--- src/rtl/scan_tap_chan.sv ---
// Addressable scan tap: forwards tck/tms one clk late, and either bypasses tdi or
// swaps a captured outbound word for a new inbound word when addressed.
module scan_tap_chan #(
  parameter int                    NUM_IOS    = 8,
  parameter int                    ADDR_WIDTH = 8,
  parameter logic [ADDR_WIDTH-1:0] ADDRESS    = ADDR_WIDTH'(1)
) (
  input  logic               clk,
  input  logic               reset,
  input  logic               i_tck,
  input  logic               i_tms,
  input  logic               i_tdi,
  input  logic [NUM_IOS-1:0] outbound,
  output logic [NUM_IOS-1:0] inbound,
  output logic               o_tck,
  output logic               o_tms,
  output logic               o_tdo,
  output logic               selected
);

  localparam int MAX_W = (ADDR_WIDTH > NUM_IOS) ? ADDR_WIDTH : NUM_IOS;
  localparam int CNT_W = $clog2(MAX_W + 1);
  localparam logic [CNT_W-1:0] CNT_ADDR = CNT_W'(ADDR_WIDTH);
  localparam logic [CNT_W-1:0] CNT_DATA = CNT_W'(NUM_IOS);

  typedef enum logic [1:0] {S_IDLE, S_ADDR, S_DATA, S_UPDATE} state_t;

  state_t                  state_q, state_d;
  logic [CNT_W-1:0]        cnt_q, cnt_d;
  logic [ADDR_WIDTH-1:0]   addr_sr_q, addr_sr_d;
  logic [NUM_IOS-1:0]      data_sr_q, data_sr_d;
  logic [NUM_IOS-1:0]      inbound_q, inbound_d;
  logic                    tck_q;
  logic                    o_tck_q, o_tms_q, o_tdo_q, o_tdo_d;
  logic                    selected_q, selected_d;

  logic                    rise;
  logic                    frame_start;
  logic [CNT_W-1:0]        cnt_inc;
  logic [ADDR_WIDTH-1:0]   addr_shift;
  logic [NUM_IOS-1:0]      data_shift;

  always_comb begin
    rise        = i_tck & ~tck_q;
    // A rise during UPDATE is treated exactly like one in IDLE so no edge is lost.
    frame_start = rise & i_tms & ((state_q == S_IDLE) | (state_q == S_UPDATE));
    cnt_inc     = cnt_q + CNT_W'(1);
    addr_shift  = (addr_sr_q << 1) | ADDR_WIDTH'(i_tdi);
    data_shift  = (data_sr_q << 1) | NUM_IOS'(i_tdi);
  end

  always_ff @(posedge clk) begin
    if (reset) begin
      state_q    <= S_IDLE;
      cnt_q      <= '0;
      addr_sr_q  <= '0;
      data_sr_q  <= '0;
      inbound_q  <= '0;
      tck_q      <= 1'b0;
      o_tck_q    <= 1'b0;
      o_tms_q    <= 1'b0;
      o_tdo_q    <= 1'b0;
      selected_q <= 1'b0;
    end else begin
      state_q    <= state_d;
      cnt_q      <= cnt_d;
      addr_sr_q  <= addr_sr_d;
      data_sr_q  <= data_sr_d;
      inbound_q  <= inbound_d;
      tck_q      <= i_tck;
      o_tck_q    <= i_tck;
      o_tms_q    <= i_tms;
      o_tdo_q    <= o_tdo_d;
      selected_q <= selected_d;
    end
  end

  always_comb begin
    state_d = state_q;
    case (state_q)
      S_IDLE: begin
        if (frame_start) state_d = S_ADDR;
      end
      S_ADDR: begin
        if (rise) begin
          if (!i_tms)                   state_d = S_IDLE;
          else if (cnt_inc == CNT_ADDR) state_d = S_DATA;
        end
      end
      S_DATA: begin
        if (rise && !i_tms) state_d = (cnt_q == CNT_DATA) ? S_UPDATE : S_IDLE;
      end
      S_UPDATE: begin
        state_d = frame_start ? S_ADDR : S_IDLE;
      end
      default: state_d = S_IDLE;
    endcase
  end

  always_comb begin
    cnt_d      = cnt_q;
    addr_sr_d  = addr_sr_q;
    data_sr_d  = data_sr_q;
    inbound_d  = inbound_q;
    selected_d = selected_q;

    if (state_q == S_UPDATE && selected_q) inbound_d = data_sr_q;

    if (frame_start) begin
      cnt_d      = '0;
      selected_d = 1'b0;
      data_sr_d  = outbound;
    end

    if (state_q == S_ADDR && rise && i_tms) begin
      addr_sr_d = addr_shift;
      if (cnt_inc == CNT_ADDR) begin
        cnt_d      = '0;
        selected_d = (addr_shift == ADDRESS);
      end else begin
        cnt_d = cnt_inc;
      end
    end

    // Bits beyond the data-frame length are dropped; the counter saturates.
    if (state_q == S_DATA && rise && i_tms && cnt_q < CNT_DATA) begin
      data_sr_d = data_shift;
      cnt_d     = cnt_inc;
    end

    o_tdo_d = (state_q == S_DATA && selected_q) ? data_sr_q[NUM_IOS-1] : i_tdi;
  end

  assign inbound  = inbound_q;
  assign o_tck    = o_tck_q;
  assign o_tms    = o_tms_q;
  assign o_tdo    = o_tdo_q;
  assign selected = selected_q;

endmodule

--- config.mk ---
export PLATFORM = asap7
export DESIGN_NAME = scan_tap_chan
export DESIGN_NICKNAME = d
export VERILOG_FILES = /design/src/rtl/scan_tap_chan.sv
export SDC_FILE = /design/constraint.sdc
export NUM_CORES = 1
export LEC_CHECK = 0
export BUFFER_PORTS_ARGS = -buffer_cell BUFx4_ASAP7_75t_R
export CAP_MARGIN = 40
export CORE_MARGIN = 1.5
export CORE_UTILIZATION = 60
export CORNER = BC
export CTS_CLUSTER_SIZE = 12
export DETAILED_ROUTE_END_ITERATION = 10
export PLACE_DENSITY = 0.84
export SKIP_LAST_GASP = 1
export SLEW_MARGIN = 20
export SYNTH_ARGS = -nofsm -noshare
export SYNTH_HDL_FRONTEND = slang
export SYNTH_SLANG_ARGS = --single-unit
--- constraint.sdc ---
# times in ps, capacitances in fF
create_clock -name clk -period 340 [get_ports clk]
set_input_delay 51 -clock clk [delete_from_list [all_inputs] [get_ports clk]]
set_output_delay 51 -clock clk [all_outputs]
set_load 2 [all_outputs]
# ---- Yosys cells after proc, flatten, opt, wreduce, memory -nomap -nowiden
# Index checks and enable logic that the tools add are counted.
dict set report word_totals {
  elab_cells 59
  output_inout_bits 12
  regBits 33
  inputBits 13
}
dict set report classes {
  magnitude_cmp 1
  add_sub_neg 1
  bitwise_logic 7
  n_eq_ne 10
  n_reduce_logical 13
  n_mux 18
}
# op count
set ops {}
lappend ops {{2-to-1 mux 4 bit} 4}
lappend ops {{2-to-1 mux 8 bit} 2}
lappend ops {{OR 8 x 1 -> 8 bit} 2}
lappend ops {{2-to-1 mux 2 bit} 6}
lappend ops {{equality test 4 bit (second input constant)} 2}
lappend ops {{equality test 8 x 1 -> 1 bit (second input constant)} 1}
lappend ops {{logical AND 1 bit} 8}
lappend ops {{case mux 2 bit (4 select lines)} 1}
lappend ops {{inequality test 2 bit (second input constant)} 3}
lappend ops {{2-to-1 mux 1 bit} 5}
lappend ops {{adder 4 x 1 -> 4 bit (second input constant)} 1}
lappend ops {{equality test 2 bit (second input constant)} 2}
lappend ops {{less-than comparator 4 bit (second input constant)} 1}
lappend ops {{AND reduction 4 bit} 1}
lappend ops {{bitwise AND 1 bit} 3}
lappend ops {{inequality test 3 bit (second input constant)} 1}
lappend ops {{nonzero test 3 bit} 1}
lappend ops {{equality test 2 x 1 -> 1 bit (second input constant)} 1}
lappend ops {{logical NOT 2 bit} 1}
lappend ops {{nonzero test 2 bit} 1}
lappend ops {{logical NOT 1 bit} 1}
lappend ops {{NOT 1 bit} 1}
lappend ops {{OR 1 bit} 1}

# ---- Logic depth before layout (Yosys ltp)
dict set report logic_depth {
  word_depth 7
  depth_mapped 7
}

# ---- Worst setup path after synthesis
# No wires, ideal clock.
dict set report synth_timing {
  kind {input to register}
  startpoint {in i_tck}
  endpoint {reg cnt_q[3]}
  stages 6
  setup_slack_ps 167.3
  setup_time_ps 15.2
  arrival_ps 157.5
  cell_sequence {AND2x2 AND5x2 BUFx3 INVx1 OA211x2 OAI21x1}
}
dict set report synth_between {
  elab_chain_cells 5
  elab_cells_between_ends 11
  classes_between {mux: 2; bitwise: 3; reduce/logical: 6}
}
# item line_no
set synth_rtl {}
lappend synth_rtl {{start: declaration} 10} ;# input logic i_tck,
lappend synth_rtl {{bitwise AND 1 bit *} 44} ;# rise = i_tck & ~tck_q;
lappend synth_rtl {{logical AND 1 bit (on tied branches) (2 in series)} {115, 126}}
lappend synth_rtl {{2-to-1 mux 4 bit / logical AND 1 bit (equally long branches)} {115, 126}}
lappend synth_rtl {{2-to-1 mux 4 bit / nonzero test 3 bit (equally long branches)} -}
lappend synth_rtl {{end signal: assignment} 66} ;# cnt_q <= cnt_d;
lappend synth_rtl {{end: declaration} 29} ;# logic [CNT_W-1:0] cnt_q, cnt_d;
# Mark *: on every way between the ends. The rest lies on a longest branch, timed or not.
# A chain may end at the register's enable or synchronous reset.

# ---- Worst setup path after layout
dict set report layout_timing {
  startpoint {reg state_q[0]}
  endpoint {reg cnt_q[1]}
}
dict set report layout_between {
  elab_chain_cells 5
  elab_cells_between_ends 14
  classes_between {eq/ne: 3; mux: 2; bitwise: 2; reduce/logical: 7}
}
# item line_no
set layout_rtl {}
lappend layout_rtl {{start: declaration} 28} ;# state_t state_q, state_d;
lappend layout_rtl {{start signal: assignment} 65} ;# state_q <= state_d;
lappend layout_rtl {{equality test 2 x 1 -> 1 bit / equality test 2 bit (equally long branches)} {115, 126}}
lappend layout_rtl {{logical AND 1 bit (on tied branches) (2 in series)} {115, 126}}
lappend layout_rtl {{2-to-1 mux 4 bit / logical AND 1 bit (equally long branches)} {115, 126}}
lappend layout_rtl {{2-to-1 mux 4 bit / nonzero test 3 bit (equally long branches)} -}
# Several ways; a longest one is shown, not always the timed one.

==> results.cfg <==
[setup_path]
worstPathCellList = INVx2, AND3x1, NOR2x1, OR3x1, AOI21x1
cp_slowest_cell = DFFHQNx1
crit_type = flop to flop
path_buf_inv = 1
required_ps = 369
worstRegToRegCells = 5
r2r_start = state_q[0]
crit_family = simple AND/OR/NAND/NOR gates
endpoint_kind = flop
cp.arrival_ps = 226
worstPathMaxFanout = 10
r2r_setup_slack_ps = 143
rr_endpoint = cnt_q[1]
critPathLaunchType = flop
slowest_delay_ps = 65

[sta]
setup_violations = 0
rsz0062_at_grt = no
final.setup_skew_ps = 2.78
drv_slew = 0
worstMarginPinSlew_ps = 126
setup_ws_ps = 143
finalSetupTns_ps = 0
max_freq_mhz = 5090
slew_headroom = 0.607
final-hold-violation-count = 0
min_period_ps = 197
finalCritPeriodShare = 0.578

[routing]
vias = 1600
ant_nets = 0
dr.pass1.iters = 4
wl_per_cell_um = 1.62
drc = 0
routed_via_density = 6.40
drt-initial-drc-count = 57
drt_wl_total_um = 404

[logic_synthesis]
ys.flop_type = DFFHQNx1
avgSynthCellArea_um2 = 0.127
async_reset_ff_frac = 0
synthCells = 186
synth_area_um2 = 23.6
ys_ff_latch = 33
synth_cell_types = 30
synth_nets = 199
ys_seq_area_frac = 0.407
yosys_warnings = 1

[min_path]
hold_class = input pin to flop
whs_endpoint = cnt_q[1]
min_from = reset
min_path_cells = 2

[final_layout]
nets = 218
drive_gt1_frac = 0.369
area_growth_syn_to_layout_pct = 13.4
diodes = 0
final_cells = 250
layout_commonest_cell = DFFHQNx1
final_cell_mix = 33 x DFFHQNx1, 31 x INVx1, 24 x BUFx4
post-route-util = 0.721

[clock_network]
cts_tree = built
ctsHoldBuffers = 0
cts_buffer_depth = 2
insertion_delay_ps = 38
cts-buffers-inserted = 5
ctsRootBufferMaster = BUFx2
clk_pin_slew_worst_paths_ps = 23
htreeDepth = 2
cts_resized = 0
clkSinkCount = 33
postCtsSetupRepairBufs = 0

[placement]
place_hpwl_um = 303
gpl.final_weighted_congestion = 0.480
io_buffers = 24
dp_slack_ps = 122
dp_cells = 242

[global_routing]
first_global_vias = 1550
grt_max_degree = 32
grt.overflow.total = 0
use_m2 = 0.128
top_usage_layer = M2
globalRoutem4Util = 0.0216
grt_pass1_wl_um = 690
grt_usage = 0.0610
m3_usage = 0.121

[floorplanning]
num_rows = 22
start_util = 0.636
core_um2 = 37.2
die_width_um = 9.28
die-area_um2 = 86.1
die_y_um = 9.28
boundaryPins = 25

[job]
maxCapViolCount = 0

[pwr]
power.total_uw = 298
power.density_nw_per_um2 = 11100
peakVddDrop_uv = 3250
p_leak_nw = 17.2

[status]
status = complete, no violations
## state kept, by name, summed over array words and instances (netlist names)
register and cells:
data_sr_q 8, inbound 8, addr_sr_q 7, cnt_q 4
state_q 2, o_tck 1, o_tdo 1, o_tms 1
selected 1
## synthesized netlist by cell type, types with 2 or more instances
cell type / n / area (um2)
DFFHQNx1: 33 / 9.62
OR3x1: 6 / 0.525
BUFx2: 7 / 0.510
OA211x2: 20 / 2.33
OA21x2: 10 / 1.02
BUFx6f: 4 / 0.583
NAND2x1: 17 / 1.49
OAI21x1: 2 / 0.233
OR4x1: 2 / 0.204
OR2x2: 3 / 0.262
AO32x1: 9 / 1.05
INVx1: 31 / 1.36
NOR2x1: 13 / 1.14
AO21x1: 3 / 0.262
AND4x1: 4 / 0.408
AND3x1: 4 / 0.350
AND2x2: 5 / 0.437
## per-layer routing
layer,share of wire,wire length (um),up-vias
M1,-,-,668
M2,0.38,152,824
M3,0.51,207,88
M4,0.074,30,20
M5,0.037,15,0
M6,0,0,0
M7,0,0,-
## worst max path at each step
stage / from / endpoint / slack, ps / cells after the start
floorplan: i_tck / cnt_q[3] / 167 / 6
global placement: i_tms / cnt_q[2] / 124 / 6
detailed placement: i_tms / cnt_q[2] / 122 / 6
CTS: state_q[0] / cnt_q[1] / 145 / 5
global route: state_q[0] / cnt_q[1] / 139 / 5
finish: state_q[0] / cnt_q[1] / 143 / 5
## cell families (layout without fill, tap and decap cells)
| family | count (synthesis) | count (layout) | synth area share |
|---|---|---|---|
| DFF | 33 | 33 | 0.407 |
| xor gates and xnor gates | 1 | 1 | 0.00740 |
| and+or+nand+nor | 58 | 58 | 0.235 |
| buffers and inverters | 45 | 65 | 0.113 |
| AOI/OAI and AO/OA | 49 | 49 | 0.237 |
## report_power, final
part / internal (mW) / total (mW) / leakage, nW / switching (mW)
clock network: 0.0322 / 0.0832 / 0.397 / 0.0510
registers: 0.155 / 0.164 / 5.41 / 0.00913
logic: 0.0255 / 0.0509 / 11.4 / 0.0254
total: 0.213 / 0.298 / 17.2 / 0.0855
## layout make-up
cell class	count	area [um2]
fill	207	10.4
inverter	33	1.50
timing repair buffer	24	2.45
tap	44	1.28
clock buffer	7	0.554
multi-input combinational	108	11.3
clock inverter	1	0.0729
sequential	33	9.62
## through the flow
step / hold WS (ps) / area [um2]
after floorplan: 45.7 / 23.6
after global placement: 52.5 / 26.2
after detailed placement: 52.5 / 26.2
after CTS: 23.8 / 26.8
after global routing: 22.5 / 26.8
final: 24.0 / 26.8
(Power assumes the default switching activity.)
